## config.mk

```make
export PLATFORM = ihp-sg13g2
export DESIGN_NAME = fuec_rd_scrub_ctrl
export DESIGN_NICKNAME = d
export VERILOG_FILES = /design/src/rtl/fuec_rd_pkg.sv /design/src/rtl/fuec_rd_scrub_ctrl_fifo.sv /design/src/rtl/fuec_rd_scrub_ctrl.sv
export SDC_FILE = /design/constraint.sdc
export NUM_CORES = 1
export LEC_CHECK = 0
export BUFFER_PORTS_ARGS = -buffer_cell sg13g2_buf_2
export CELL_PAD_IN_SITES_DETAIL_PLACEMENT = 0
export CELL_PAD_IN_SITES_GLOBAL_PLACEMENT = 1
export CORE_UTILIZATION = 45
export DETAILED_ROUTE_END_ITERATION = 8
export PLACE_DENSITY_LB_ADDON = 0.1
export RECOVER_POWER = 50
export SLEW_MARGIN = 30
export SYNTH_ARGS = -nofsm -noshare
export SYNTH_HDL_FRONTEND = slang
export SYNTH_SLANG_ARGS = --single-unit
export TNS_END_PERCENT = 10
```

## constraint.sdc

```tcl
create_clock -name clk -period 1.6 [get_ports clk]
set_input_delay 0.24 -clock clk [delete_from_list [all_inputs] [get_ports clk]]
set_output_delay 0.24 -clock clk [all_outputs]
set_load 0.1 [all_outputs]
```

## src/rtl/fuec_rd_pkg.sv

```systemverilog
// Shared widths, scrub-entry layout and position encoder for the FUEC(12,8) read path.
package fuec_rd_pkg;

    localparam int FUEC_DATA_W = 8;
    localparam int FUEC_POS_W  = 3;
    localparam int FUEC_ADDR_W = 10;

    typedef struct packed {
        logic [FUEC_ADDR_W-1:0] addr;
        logic [FUEC_DATA_W-1:0] data;
    } scrub_entry_t;

    // Iterating from the top down leaves the lowest set bit as the result.
    function automatic logic [FUEC_POS_W-1:0] onehot_to_idx(input logic [FUEC_DATA_W-1:0] onehot);
        logic [FUEC_POS_W-1:0] idx;
        idx = '0;
        for (int i = FUEC_DATA_W - 1; i >= 0; i--) begin
            if (onehot[i]) idx = FUEC_POS_W'(i);
        end
        return idx;
    endfunction

endpackage

```

## src/rtl/fuec_rd_scrub_ctrl_fifo.sv

```systemverilog
// Scrub write-back queue: circular buffer with wrapping pointers and an occupancy count.
module fuec_wb_fifo #(
    parameter int WIDTH = 18,
    parameter int DEPTH = 2
) (
    input  logic             clk,
    input  logic             rst_n,
    input  logic             push,
    input  logic             pop,
    input  logic [WIDTH-1:0] din,
    output logic [WIDTH-1:0] dout,
    output logic             full,
    output logic             empty
);

    localparam int PTR_W = $clog2(DEPTH);
    localparam logic [PTR_W:0] FULL_CNT = DEPTH[PTR_W:0];

    logic [WIDTH-1:0] mem_q [DEPTH];
    logic [PTR_W-1:0] rd_ptr_q, rd_ptr_d;
    logic [PTR_W-1:0] wr_ptr_q, wr_ptr_d;
    logic [PTR_W:0]   count_q, count_d;
    logic             do_push, do_pop;

    assign full  = (count_q == FULL_CNT);
    assign empty = (count_q == '0);
    // A pop in the same cycle frees the slot a push into a full queue needs.
    assign do_pop  = pop & ~empty;
    assign do_push = push & (~full | do_pop);
    assign dout    = empty ? '0 : mem_q[rd_ptr_q];

    always_comb begin
        rd_ptr_d = rd_ptr_q;
        wr_ptr_d = wr_ptr_q;
        count_d  = count_q;
        if (do_pop)  rd_ptr_d = rd_ptr_q + 1'b1;
        if (do_push) wr_ptr_d = wr_ptr_q + 1'b1;
        case ({do_push, do_pop})
            2'b10:   count_d = count_q + 1'b1;
            2'b01:   count_d = count_q - 1'b1;
            default: count_d = count_q;
        endcase
    end

    always_ff @(posedge clk or negedge rst_n) begin
        if (!rst_n) begin
            rd_ptr_q <= '0;
            wr_ptr_q <= '0;
            count_q  <= '0;
        end else begin
            rd_ptr_q <= rd_ptr_d;
            wr_ptr_q <= wr_ptr_d;
            count_q  <= count_d;
        end
    end

    always_ff @(posedge clk) begin
        if (do_push) mem_q[wr_ptr_q] <= din;
    end

endmodule

```

## src/rtl/fuec_rd_scrub_ctrl.sv

```systemverilog
// Read-path stage after the FUEC decoder: registered output beat, scrub queueing and error statistics.
module fuec_rd_scrub_ctrl
    import fuec_rd_pkg::*;
#(
    parameter int ADDR_W   = FUEC_ADDR_W,
    parameter int WB_DEPTH = 2,
    parameter int CNT_W    = 16
) (
    input  logic                   clk,
    input  logic                   rst_n,
    input  logic                   in_valid,
    output logic                   in_ready,
    input  logic [ADDR_W-1:0]      in_addr,
    input  logic [FUEC_DATA_W-1:0] data_dec,
    input  logic [FUEC_DATA_W-1:0] pos_error,
    output logic                   out_valid,
    input  logic                   out_ready,
    output logic [ADDR_W-1:0]      out_addr,
    output logic [FUEC_DATA_W-1:0] out_data,
    output logic                   out_corr,
    output logic [FUEC_POS_W-1:0]  out_pos,
    input  logic                   scrub_en,
    output logic                   wb_valid,
    input  logic                   wb_ready,
    output logic [ADDR_W-1:0]      wb_addr,
    output logic [FUEC_DATA_W-1:0] wb_data,
    input  logic                   clr_stats,
    output logic [CNT_W-1:0]       err_cnt,
    output logic [CNT_W-1:0]       drop_cnt,
    output logic [ADDR_W-1:0]      last_err_addr,
    output logic [FUEC_POS_W-1:0]  last_err_pos,
    output logic                   wb_ovf
);

    // Same {addr, data} layout as scrub_entry_t, sized by this instance's ADDR_W.
    typedef struct packed {
        logic [ADDR_W-1:0]      addr;
        logic [FUEC_DATA_W-1:0] data;
    } wb_entry_t;

    logic                  out_valid_q;
    logic [ADDR_W-1:0]     out_addr_q;
    logic [FUEC_DATA_W-1:0] out_data_q;
    logic                  out_corr_q;
    logic [FUEC_POS_W-1:0] out_pos_q;
    logic [CNT_W-1:0]      err_cnt_q, drop_cnt_q;
    logic [ADDR_W-1:0]     last_err_addr_q;
    logic [FUEC_POS_W-1:0] last_err_pos_q;
    logic                  wb_ovf_q;

    logic                  accept, beat_corr, corr_beat, push_req, pop, drop;
    logic                  fifo_full, fifo_empty;
    logic [FUEC_POS_W-1:0] beat_pos;
    wb_entry_t             push_entry, head_entry;

    assign in_ready   = ~out_valid_q | out_ready;
    assign accept     = in_valid & in_ready;
    assign beat_corr  = |pos_error;
    assign beat_pos   = onehot_to_idx(pos_error);
    assign corr_beat  = accept & beat_corr;
    assign push_req   = corr_beat & scrub_en;
    assign pop        = wb_valid & wb_ready;
    assign drop       = push_req & fifo_full & ~pop;
    assign push_entry = '{addr: in_addr, data: data_dec};

    fuec_wb_fifo #(
        .WIDTH ($bits(wb_entry_t)),
        .DEPTH (WB_DEPTH)
    ) u_wb_fifo (
        .clk   (clk),
        .rst_n (rst_n),
        .push  (push_req),
        .pop   (pop),
        .din   (push_entry),
        .dout  (head_entry),
        .full  (fifo_full),
        .empty (fifo_empty)
    );

    assign wb_valid = ~fifo_empty;
    assign wb_addr  = head_entry.addr;
    assign wb_data  = head_entry.data;

    always_ff @(posedge clk or negedge rst_n) begin
        if (!rst_n) begin
            out_valid_q <= 1'b0;
            out_addr_q  <= '0;
            out_data_q  <= '0;
            out_corr_q  <= 1'b0;
            out_pos_q   <= '0;
        end else if (accept) begin
            out_valid_q <= 1'b1;
            out_addr_q  <= in_addr;
            out_data_q  <= data_dec;
            out_corr_q  <= beat_corr;
            out_pos_q   <= beat_pos;
        end else if (out_ready) begin
            out_valid_q <= 1'b0;
        end
    end

    // Clear has priority over a same-cycle increment or drop.
    always_ff @(posedge clk or negedge rst_n) begin
        if (!rst_n) begin
            err_cnt_q  <= '0;
            drop_cnt_q <= '0;
            wb_ovf_q   <= 1'b0;
        end else if (clr_stats) begin
            err_cnt_q  <= '0;
            drop_cnt_q <= '0;
            wb_ovf_q   <= 1'b0;
        end else begin
            if (corr_beat && err_cnt_q != '1) err_cnt_q <= err_cnt_q + 1'b1;
            if (drop && drop_cnt_q != '1)     drop_cnt_q <= drop_cnt_q + 1'b1;
            if (drop)                         wb_ovf_q <= 1'b1;
        end
    end

    always_ff @(posedge clk or negedge rst_n) begin
        if (!rst_n) begin
            last_err_addr_q <= '0;
            last_err_pos_q  <= '0;
        end else if (corr_beat) begin
            last_err_addr_q <= in_addr;
            last_err_pos_q  <= beat_pos;
        end
    end

    assign out_valid     = out_valid_q;
    assign out_addr      = out_addr_q;
    assign out_data      = out_data_q;
    assign out_corr      = out_corr_q;
    assign out_pos       = out_pos_q;
    assign err_cnt       = err_cnt_q;
    assign drop_cnt      = drop_cnt_q;
    assign last_err_addr = last_err_addr_q;
    assign last_err_pos  = last_err_pos_q;
    assign wb_ovf        = wb_ovf_q;

endmodule

```

==> results of run 1 <==
==> cell type report <==
cell class	count	area [um^2]	share of cell area [%]
sequential	109	5342	45.89
multi-input combinational	314	3634	31.22
timing repair buffer	177	1442	12.39
clock buffer	29	836.4	7.185
tie	36	261.3	2.244
inverter	20	108.9	0.9352
clock inverter	3	16.33	0.1403
==> cells in the final DEF (no fill, tap or decap), drive strengths merged <==
master  Yosys  routed
nor3       18      18
and2        8       8
tiehi       1      36
dfrbpq    109     109
nand4       9       9
nand2b     27      27
xor2        3       3
and4        8       8
xnor2       3       3
nor2       31      31
nor4        8       8
nand3b      3       3
o21ai      17      17
nor2b       9       9
or3         8       8
nand3       8       8
or2         2       2
a221oi      1       1
a21o        2       2
nand2      37      37
mux2       75      75
buf        29     206
a21oi      37      37
inv        20      23
==> cells by family (layout without fill, tap and decap cells) <==
logic type                count (synthesis)  after routing  synth area share, %
muxes                                    75             75                14.35
and+or+nand+nor                         176            176                17.43
other                                     1             36              0.07653
AOI/OAI and AO/OA                        57             57                5.586
buffers and inverters                    50            229                5.338
xor gates and xnor gates                  6              6               0.9183
DFF                                     109            109                56.30
==> metal layers <==
metal	part of all wire (%)	wire, um
Metal2	56	9771
Metal3	42	7406
Metal4	2.2	386
Metal5	0	0
==> worst max path at each step <==
stage / endpoint / start / slack (ns) / depth (start not counted)
floorplan: out_addr[7] / out_valid / 0.02 / 5
detailed placement: err_cnt[2] / pos_error[4] / 0.1 / 9
CTS: wb_addr[6] / u_wb_fifo.rd_ptr_q / 0.02 / 5
global route: drop_cnt[11] / drop_cnt[2] / 0.02 / 5
finish: wb_addr[2] / u_wb_fifo.rd_ptr_q / 0.13 / 5
global placement: u_wb_fifo.mem_q[1][10] / pos_error[4] / 0.12 / 7
==> critical path, cell delays in order (launching register included) <==
cell      delay [ns]
dfrbpq_2        0.24
buf_2           0.14
buf_1           0.15
nand2_1         0.07
a21oi_1         0.09
buf_2           0.24
==> power by group <==
group / internal (mW) / total (mW) / switching (mW)
Clock: 1.59 / 2.37 / 0.780
Sequential: 4.48 / 4.69 / 0.210
Combinational: 0.611 / 1.82 / 1.21
Total: 6.67 / 8.88 / 2.20
==> state kept, by name, indices dropped and copies added, names as in the netlist <==
name                flops
drop_cnt               16
err_cnt                16
last_err_addr          10
last_err_pos            3
out_addr               10
out_corr                1
out_data                8
out_pos                 3
out_valid               1
u_wb_fifo.count_q       2
u_wb_fifo.mem_q        36
u_wb_fifo.rd_ptr_q      1
u_wb_fifo.wr_ptr_q      1
wb_ovf                  1
==> metrics by stage <==
stage / cells / instance area (um^2) / hold slack, ns / utilization, % / total power [mW]
after floorplan: 509 / 9751 / 0.2690 / - / 6.151
after global placement: 656 / 10890 / 0.2774 / 52.47 / 6.558
after detailed placement: 656 / 10890 / 0.2786 / 52.47 / 6.582
after CTS: 688 / 11740 / 0.1115 / 56.59 / 8.994
after global routing: 688 / 11640 / 0.1051 / 56.09 / 9.222
final: 688 / 11640 / 0.1274 / 56.09 / 8.877
==> what timing repair did <==
item,CTS,global route
endpoints found under the setup margin,1,4
resized for setup,1,2
gates cloned,0,0
==> impl_metrics.csv, run 1 <==
group,metric,value,unit
drt,ant_nets,0,
clock_tree,clk_path_buf_depth,2,
clock_tree,cts_buffers,17,
floorplan,dieArea,0.03246,mm^2
setup_path,r2r_slack,0.19,ns
global_routing,gr-total-overflow,0,
yosys,synth_most_common_cell,"dfrbpq_1",
place,io_buffers,121,
global_routing,grt_pass1_vias,4187,
global_routing,track_usage,7.500,%
global_routing,grt_use_metal3,11.52,%
setup_path,worstRegToRegCells,5,
sta,fin_crit_sh,91.61,%
setup_path,path_class,"flip-flop to output port",
floorplan,die_h,180.2,um
clock_tree,htree_levels,4,
setup_path,r2r_end,"drop_cnt[9]",
yosys,synth_largest_area_cell,"dfrbpq_1",
sta,drv_fanout,1,
run,maxCapViolations,0,
drt,routed_wirelength,17560,um
sta,setup_slack,0.1342,ns
sta,rsz0062_at_grt,"no",
layout,drive_above_1_share,15.55,%
global_routing,grt_most_used_layer,"Metal2",
run_status,violations,"fanout limit",
place,preCtsSetupSlack,0.09813,ns
drt,viasPerCell,5.628,
sta,timing.fmax,0.6822,GHz
global_routing,metal4_usage,0,%
setup_path,endpoint_kind,"output port",
layout,final.fill_count,1154,
sta,relSlewSlack,82.32,%
floorplan,core_area,0.02075,mm^2
sta,finalMaxSlewViolations,0,
floorplan,fp.dieW,180.2,um
worst_hold_path,hold_path.class,"input port to flip-flop",
worst_hold_path,whs_path_depth,3,
clock_tree,cts_tree,"done",
place,gp_congestion,0.5175,
sta,timing_hold_violations_final,0,
setup_path,worstPathRequired,1.36,ns
yosys,yosysWarnings,1,
yosys,ys_ff_latch,109,
floorplan,start_util,45.70,%
sta,fin_tns_setup,0,ns
yosys,yosysUniqueCellTypes,34,
yosys,netlist_area,0.009484,mm^2
sta,layout_min_cycle_time,1.466,ns
clock_tree,cts_sinks,109,
sta,skew,0.008822,ns
place,dpl.hpwl,13970,um
power,p_leak,635.2,nW
power,power_density,762.6,mW/mm^2
setup_path,r2r-start,"drop_cnt[3]",
yosys,netlist_top_cells_area,"dfrbpq_1, mux2_1, a21oi_1",
yosys,syn_inst,474,
clock_tree,hold_buffers,0,
global_routing,grt_max_degree,17,
sta,setup_viol,0,
clock_tree,clk_root_buffer_cell,"buf_8",
run_status,status,"complete, but fails checks",
global_routing,use_metal2,19.37,%
yosys,synth_area_per_cell,20.01,um^2
layout,nets,708,
clock_tree,clk_latency,0.30,ns
layout,diodes,0,
worst_hold_path,min_to,"out_valid",
clock_tree,cts.clk_slew.worst_paths,0.03,ns
setup_path,worstPathMaxFanout,8,
floorplan,nWellTaps,0,
clock_tree,cts_setup_buffers,0,
global_routing,antenna_found_initial,0,
floorplan,io_pins,122,
power,peakVddDrop,0.006767,V
drt,vias,3872,
drt,drtIter0Drc,226,
drt,firstDrtPassIters,4,
drt,wl_per_cell,25.53,um
yosys,synth_ff_type,"dfrbpq_1",
sta,tightest_slew,0.4433,ns
yosys,synth_top_cell_area_share,56.30,%
worst_hold_path,min_from,"in_valid",
global_routing,grt_pass1_wl,28010,um
layout,syn_to_final_growth,22.75,%
yosys,synth_commonest_cells,"dfrbpq_1, mux2_1, a21oi_1",
yosys,yosysSeqAreaShare,56.30,%
setup_path,critical_path.startpoint_type,"flip-flop",
drt,route.detailed.drc,0,
setup_path,critical_path_arrival,1.23,ns
floorplan,std_cell_rows,38,
(Power assumes the default switching activity.)
==> run 2: changes to the inputs <==
--- a/config.mk
+++ b/config.mk
@@ -5,6 +5,7 @@
 export SDC_FILE = /design/constraint.sdc
 export NUM_CORES = 1
 export LEC_CHECK = 0
+export ABC_CLOCK_PERIOD_IN_PS = 1620
 export BUFFER_PORTS_ARGS = -buffer_cell sg13g2_buf_2
 export CELL_PAD_IN_SITES_DETAIL_PLACEMENT = 0
 export CELL_PAD_IN_SITES_GLOBAL_PLACEMENT = 1
==> constraint.sdc (replaced) <==
create_clock -name clk -period 1.62 [get_ports clk]
set_input_delay 0.243 -clock clk [delete_from_list [all_inputs] [get_ports clk]]
set_output_delay 0.243 -clock clk [all_outputs]
set_load 0.1 [all_outputs]
==> run 2 against run 1 <==
Against the previous run:
- the flow still finishes with violations (fanout limit)
- clock skew decreased by 0.0064 ns
- die area is the same
- via count shrank 0.46%
==> impl_metrics.csv, run 2 (same netlist as run 1, synthesis figures left out) <==
group,metric,value,unit
run_status,status,"complete, but fails checks",
run_status,violations,"fanout limit",
floorplan,core_area,0.02075,mm^2
worst_hold_path,hold_path.class,"input port to flip-flop",
place,gp_congestion,0.5245,
layout,final_cell_mix,"buf_1, dfrbpq_1, mux2_1",
clock_tree,cts_buffers,17,
setup_path,endpoint_kind,"output port",
drt,route.detailed.drc,0,
sta,skew,0.002411,ns
sta,fin_crit_sh,91.95,%
clock_tree,cts_setup_buffers,0,
power,p_leak,635.4,nW
layout,largest_reg_flops,36,
setup_path,critPathSlowestCell,"dfrbpq_1",
global_routing,grt_pass1_wl,27920,um
floorplan,fp.dieW,180.2,um
setup_path,critical_path_arrival,1.25,ns
sta,relSlewSlack,82.33,%
setup_path,slowest_delay,0.22,ns
layout,nets,704,
place,preCtsSetupSlack,-0.03312,ns
floorplan,start_util,45.70,%
sta,rsz0062_at_grt,"no",
floorplan,io_pins,122,
clock_tree,cts.clk_slew.worst_paths,0.03,ns
layout,diodes,0,
drt,routed_wirelength,17800,um
sta,finalMaxSlewViolations,0,
floorplan,std_cell_rows,38,
power,power_density,754.3,mW/mm^2
place,dp.cells,652,
drt,wl_metal4,247,um
layout,syn_to_final_growth,22.54,%
drt,wl_metal2,9918,um
clock_tree,cts-resized-gates,0,
drt,viasPerCell,5.635,
setup_path,cp_top_family,"buffers and inverters",
layout,largest_register,"u_wb_fifo.mem_q",
clock_tree,hold_buffers,0,
place,dpl.hpwl,14000,um
sta,setup_viol,0,
setup_path,critical_path.startpoint_type,"flip-flop",
setup_path,worstPathRequired,1.38,ns
floorplan,dieArea,0.03246,mm^2
setup_path,worstPathMaxFanout,8,
drt,topRoutingLayerUsed,"Metal4",
clock_tree,htree_levels,4,
clock_tree,cts_sinks,109,
drt,drtIter0Drc,192,
global_routing,grt_max_degree,17,
sta,drv_fanout,1,
setup_path,critPathBufInv,3,
floorplan,die_h,180.2,um
clock_tree,clk_latency,0.29,ns
drt,dr_wl_metal3,7629,um
clock_tree,clk_root_buffer_cell,"buf_8",
layout,drive_above_1_share,15.35,%
sta,timing.fmax,0.6713,GHz
global_routing,track_usage,7.485,%
global_routing,antenna_found_initial,0,
power,power,8.766,mW
layout,final_cells,684,
drt,firstDrtPassIters,4,
global_routing,grt_pass1_vias,4137,
place,io_buffers,121,
setup_path,path_class,"flip-flop to output port",
global_routing,gr-total-overflow,0,
clock_tree,clk_path_buf_depth,2,
drt,wl_per_cell,26.02,um
sta,layout_min_cycle_time,1.490,ns
run,maxCapViolations,0,
drt,vias,3854,
clock_tree,cts_tree,"done",
sta,setup_slack,0.1304,ns
setup_path,crit_chain,"nor2_1 > buf_2 > buf_1 > a21oi_1 > buf_2",
power,peakVddDrop,0.02401,V
sta,fin_tns_setup,0,ns
setup_path,cpMostUsedCell,"buf_2",
sta,timing_hold_violations_final,0,
floorplan,nWellTaps,0,
sta,tightest_slew,0.4432,ns
drt,ant_nets,0,
==> run 2: tightest hold or removal path, stage by stage <==
cell and delay (ns):
buf_2 0.06, inv_1 0.04, nand2_1 0.05
==> run 2: metrics by stage <==
step	hold slack (ns)	util [%]	cell area, um^2
finish	0.1390	56.00	11620
floorplan	0.2690	-	9749
CTS	0.1178	56.50	11730
global route	0.1294	56.00	11620
detailed placement	0.2780	52.40	10870
global placement	0.2746	52.40	10870
==> run 2: where the power goes <==
| part | total (mW) | switching [mW] | internal, mW |
|---|---|---|---|
| clock | 2.33 | 0.767 | 1.57 |
| combinational | 1.81 | 1.20 | 0.605 |
| sequential | 4.62 | 0.205 | 4.42 |
| total | 8.77 | 2.18 | 6.59 |
==> run 2: layout make-up <==
type / count / area [um^2]
Clock buffer: 29 / 836.4
Clock inverter: 3 / 16.33
Fill cell: 1155 / 9132
Inverter: 20 / 108.9
Multi-Input combinational cell: 314 / 3631
Sequential cell: 109 / 5340
Tie cell: 36 / 261.3
Timing Repair Buffer: 173 / 1428
==> run 2: final timing paths <==
| kind | from | to | slack (ns) | cells past startpoint |
|---|---|---|---|---|
| max | u_wb_fifo.count_q[0] | wb_data[7] | 0.13 | 5 |
| min | in_valid | out_valid | 0.14 | 3 |
| max reg2reg | out_valid | u_wb_fifo.mem_q[1][13] | 0.16 | 5 |
| min reg2reg | out_pos[2] | out_pos[2] | 0.28 | 2 |
| max in group asynchronous | rst_n | last_err_addr[4] | 0.83 | 3 |
| min in group asynchronous | rst_n | wb_ovf | 0.29 | 1 |
==> run 2: layer usage <==
layer	GRT usage, %	up-vias
Metal4	0	0
Metal5	0	-
Metal1	-	2089
Metal3	11.56	50
Metal2	19.25	1715
==> run 3: changes to the inputs <==
--- a/config.mk
+++ b/config.mk
@@ -9,6 +9,7 @@
 export BUFFER_PORTS_ARGS = -buffer_cell sg13g2_buf_2
 export CELL_PAD_IN_SITES_DETAIL_PLACEMENT = 0
 export CELL_PAD_IN_SITES_GLOBAL_PLACEMENT = 1
+export CORE_MARGIN = 17
 export CORE_UTILIZATION = 45
 export DETAILED_ROUTE_END_ITERATION = 8
 export PLACE_DENSITY_LB_ADDON = 0.1
==> run 3 against run 2 <==
Against the previous run:
- the flow still finishes with violations (fanout limit)
- die area is 1.1% lower
- core utilization is 1.6 points higher
- clock skew hardly changed
- final cell count stayed put
- sequential share of layout area is 0.10 points lower
- hold slack worse by 0.0063 ns
- combinational power hardly changed
- sequential power hardly changed
- maximum frequency is 2.2% higher
==> impl_metrics.csv, run 3 (same netlist as run 1, synthesis figures left out) <==
group,metric,value,unit
run_status,status,"complete, but fails checks",
run_status,violations,"fanout limit",
setup_path,critical_path_arrival,1.21,ns
clock_tree,cts_sinks,109,
clock_tree,cts_buffers,17,
power,pwr-share-clk,26.6,%
setup_path,cp_top_family,"buffers and inverters",
place,gp_congestion,0.4982,
worst_hold_path,whs_path_depth,3,
worst_hold_path,min_to,"out_valid",
drt,viasPerCell,5.582,
sta,timing_hold_violations_final,0,
power,seq_power_share,52.7,%
global_routing,grt_pass1_wl,27320,um
power,power,8.790,mW
clock_tree,clk_root_buffer_cell,"buf_8",
layout,final_cells,684,
worst_hold_path,min_from,"in_valid",
global_routing,gr-total-overflow,0,
clock_tree,cts_setup_buffers,0,
global_routing,track_usage,7.442,%
sta,rsz0062_at_grt,"no",
setup_path,endpoint_kind,"output port",
setup_path,worstRegToRegCells,6,
global_routing,grt_pass1_vias,4080,
setup_path,cpMostUsedCell,"buf_2",
floorplan,std_cell_rows,37,
sta,tightest_slew,0.5576,ns
drt,firstDrtPassIters,4,
sta,fin_tns_setup,0,ns
sta,finalMaxSlewViolations,0,
floorplan,start_util,46.93,%
power,swShare,24.86,%
sta,fin_crit_sh,89.97,%
drt,drtIter0Drc,170,
floorplan,fp.dieW,179.2,um
layout,final_cell_mix,"dfrbpq_1, buf_1, buf_2",
layout,final_common_cell,"dfrbpq_1",
layout,nets,704,
setup_path,worstPathRequired,1.38,ns
setup_path,critical_path.startpoint_type,"flip-flop",
clock_tree,clk_latency,0.29,ns
sta,setup_viol,0,
place,dpl.hpwl,14130,um
setup_path,r2r-start,"drop_cnt[1]",
sta,relSlewSlack,77.76,%
floorplan,dieArea,0.03210,mm^2
sta,drv_fanout,1,
layout,largest_register,"u_wb_fifo.mem_q",
clock_tree,clk_path_buf_depth,2,
setup_path,r2r_end,"drop_cnt[9]",
setup_path,worstPathMaxFanout,6,
power,p_int,6.604,mW
floorplan,die_h,179.2,um
layout,final_cell_area,0.01165,mm^2
layout,largest_reg_flops,36,
layout,multi_input_area,0.003634,mm^2
setup_path,r2r_slack,0.17,ns
place,dp.cells,652,
setup_path,critPathBufInv,3,
clock_tree,cts_tree,"done",
sta,timing.fmax,0.6861,GHz
layout,final.fill_count,1084,
drt,ant_nets,0,
drt,routed_wirelength,17590,um
floorplan,nWellTaps,0,
layout,syn_to_final_growth,22.80,%
drt,route.detailed.drc,0,
sta,skew,0.002331,ns
power,p_leak,605.4,nW
power,power_density,754.7,mW/mm^2
floorplan,io_pins,122,
power,p_sw,2.185,mW
place,io_buffers,121,
global_routing,antenna_found_initial,0,
sta,layout_min_cycle_time,1.458,ns
worst_hold_path,hold_path.class,"input port to flip-flop",
setup_path,crit_chain,"buf_2 > buf_1 > nand2b_1 > a21oi_1 > buf_2",
setup_path,slowest_delay,0.24,ns
clock_tree,cts.clk_slew.worst_paths,0.03,ns
place,place_area,0.01087,mm^2
setup_path,path_class,"flip-flop to output port",
floorplan,core_area,0.02021,mm^2
power,peakVddDrop,0.004476,V
clock_tree,htree_levels,4,
layout,area.sequential,0.005340,mm^2
setup_path,path_depth,5,
power,pwr-share-comb,20.8,%
drt,wl_per_cell,25.72,um
global_routing,grt_max_degree,17,
layout,drive_above_1_share,16.37,%
clock_tree,hold_buffers,0,
drt,vias,3818,
setup_path,critPathSlowestCell,"dfrbpq_1",
run,maxCapViolations,0,
layout,diodes,0,
[run 3: changes by cell type in the layout (fill, tap and decap cells not counted)]
cell,change
buf_2,+4
buf_1,-6
buf_4,+2
nor2_2,+1
nor2_1,-1
[run 3: power by group through the flow]
stage	clock network [mW]	registers (mW)	logic (mW)
floorplan	0	5.02	1.05
global placement	0	4.66	1.83
detailed placement	0	4.68	1.85
CTS	2.38	4.64	1.86
global route	2.48	4.69	1.94
finish	2.34	4.63	1.82
[run 3: routing by layer]
layer	share of wire [%]	routed length [um]	GRT usage, %
Metal5	0	0	0
Metal4	0.56	99	0
Metal2	56	9930	19.16
Metal3	43	7564	11.44
[run 3: what timing repair did]
action,4_1_cts,5_1_grt
hold endpoints to repair,0,0
setup endpoints to repair,0,11
gates resized for setup,0,5
[run 3: area by class of cell]
cell class	count	share of cell area, %
clock buffer	29	7.182
clock inverter	3	0.1402
inverter	20	0.9347
multi-input combinational	314	31.20
sequential	109	45.85
tie	36	2.243
timing repair buffer	173	12.45
[run 3: how the worst max path moves through the flow]
stage                               from                      to  slack (ns)
CTS                 u_wb_fifo.count_q[0]                wb_valid       0.004
floorplan                      out_valid             out_addr[7]      -0.004
global route                 drop_cnt[0]            drop_cnt[11]        0.04
global placement            pos_error[4]  u_wb_fifo.mem_q[1][12]        0.06
finish                u_wb_fifo.rd_ptr_q              wb_addr[3]        0.16
detailed placement          pos_error[4]             err_cnt[14]       0.009
[run 3: worst register-to-register path, stage delays in order (launching register included)]
cell      delay, ns
dfrbpq_1       0.23
nand4_1        0.22
nor3_2         0.22
nand3_1        0.12
buf_1          0.15
nor4_1         0.19
mux2_1         0.20
[run 3: through the flow]
stage / setup WS [ns] / util, % / hold WS (ns)
global placement: 0.05563 / 53.78 / 0.2731
detailed placement: 0.008868 / 53.78 / 0.2762
floorplan: -0.003879 / - / 0.2690
CTS: 0.003532 / 58.00 / 0.1093
finish: 0.1625 / 57.64 / 0.1327
global route: 0.04015 / 57.64 / 0.1152
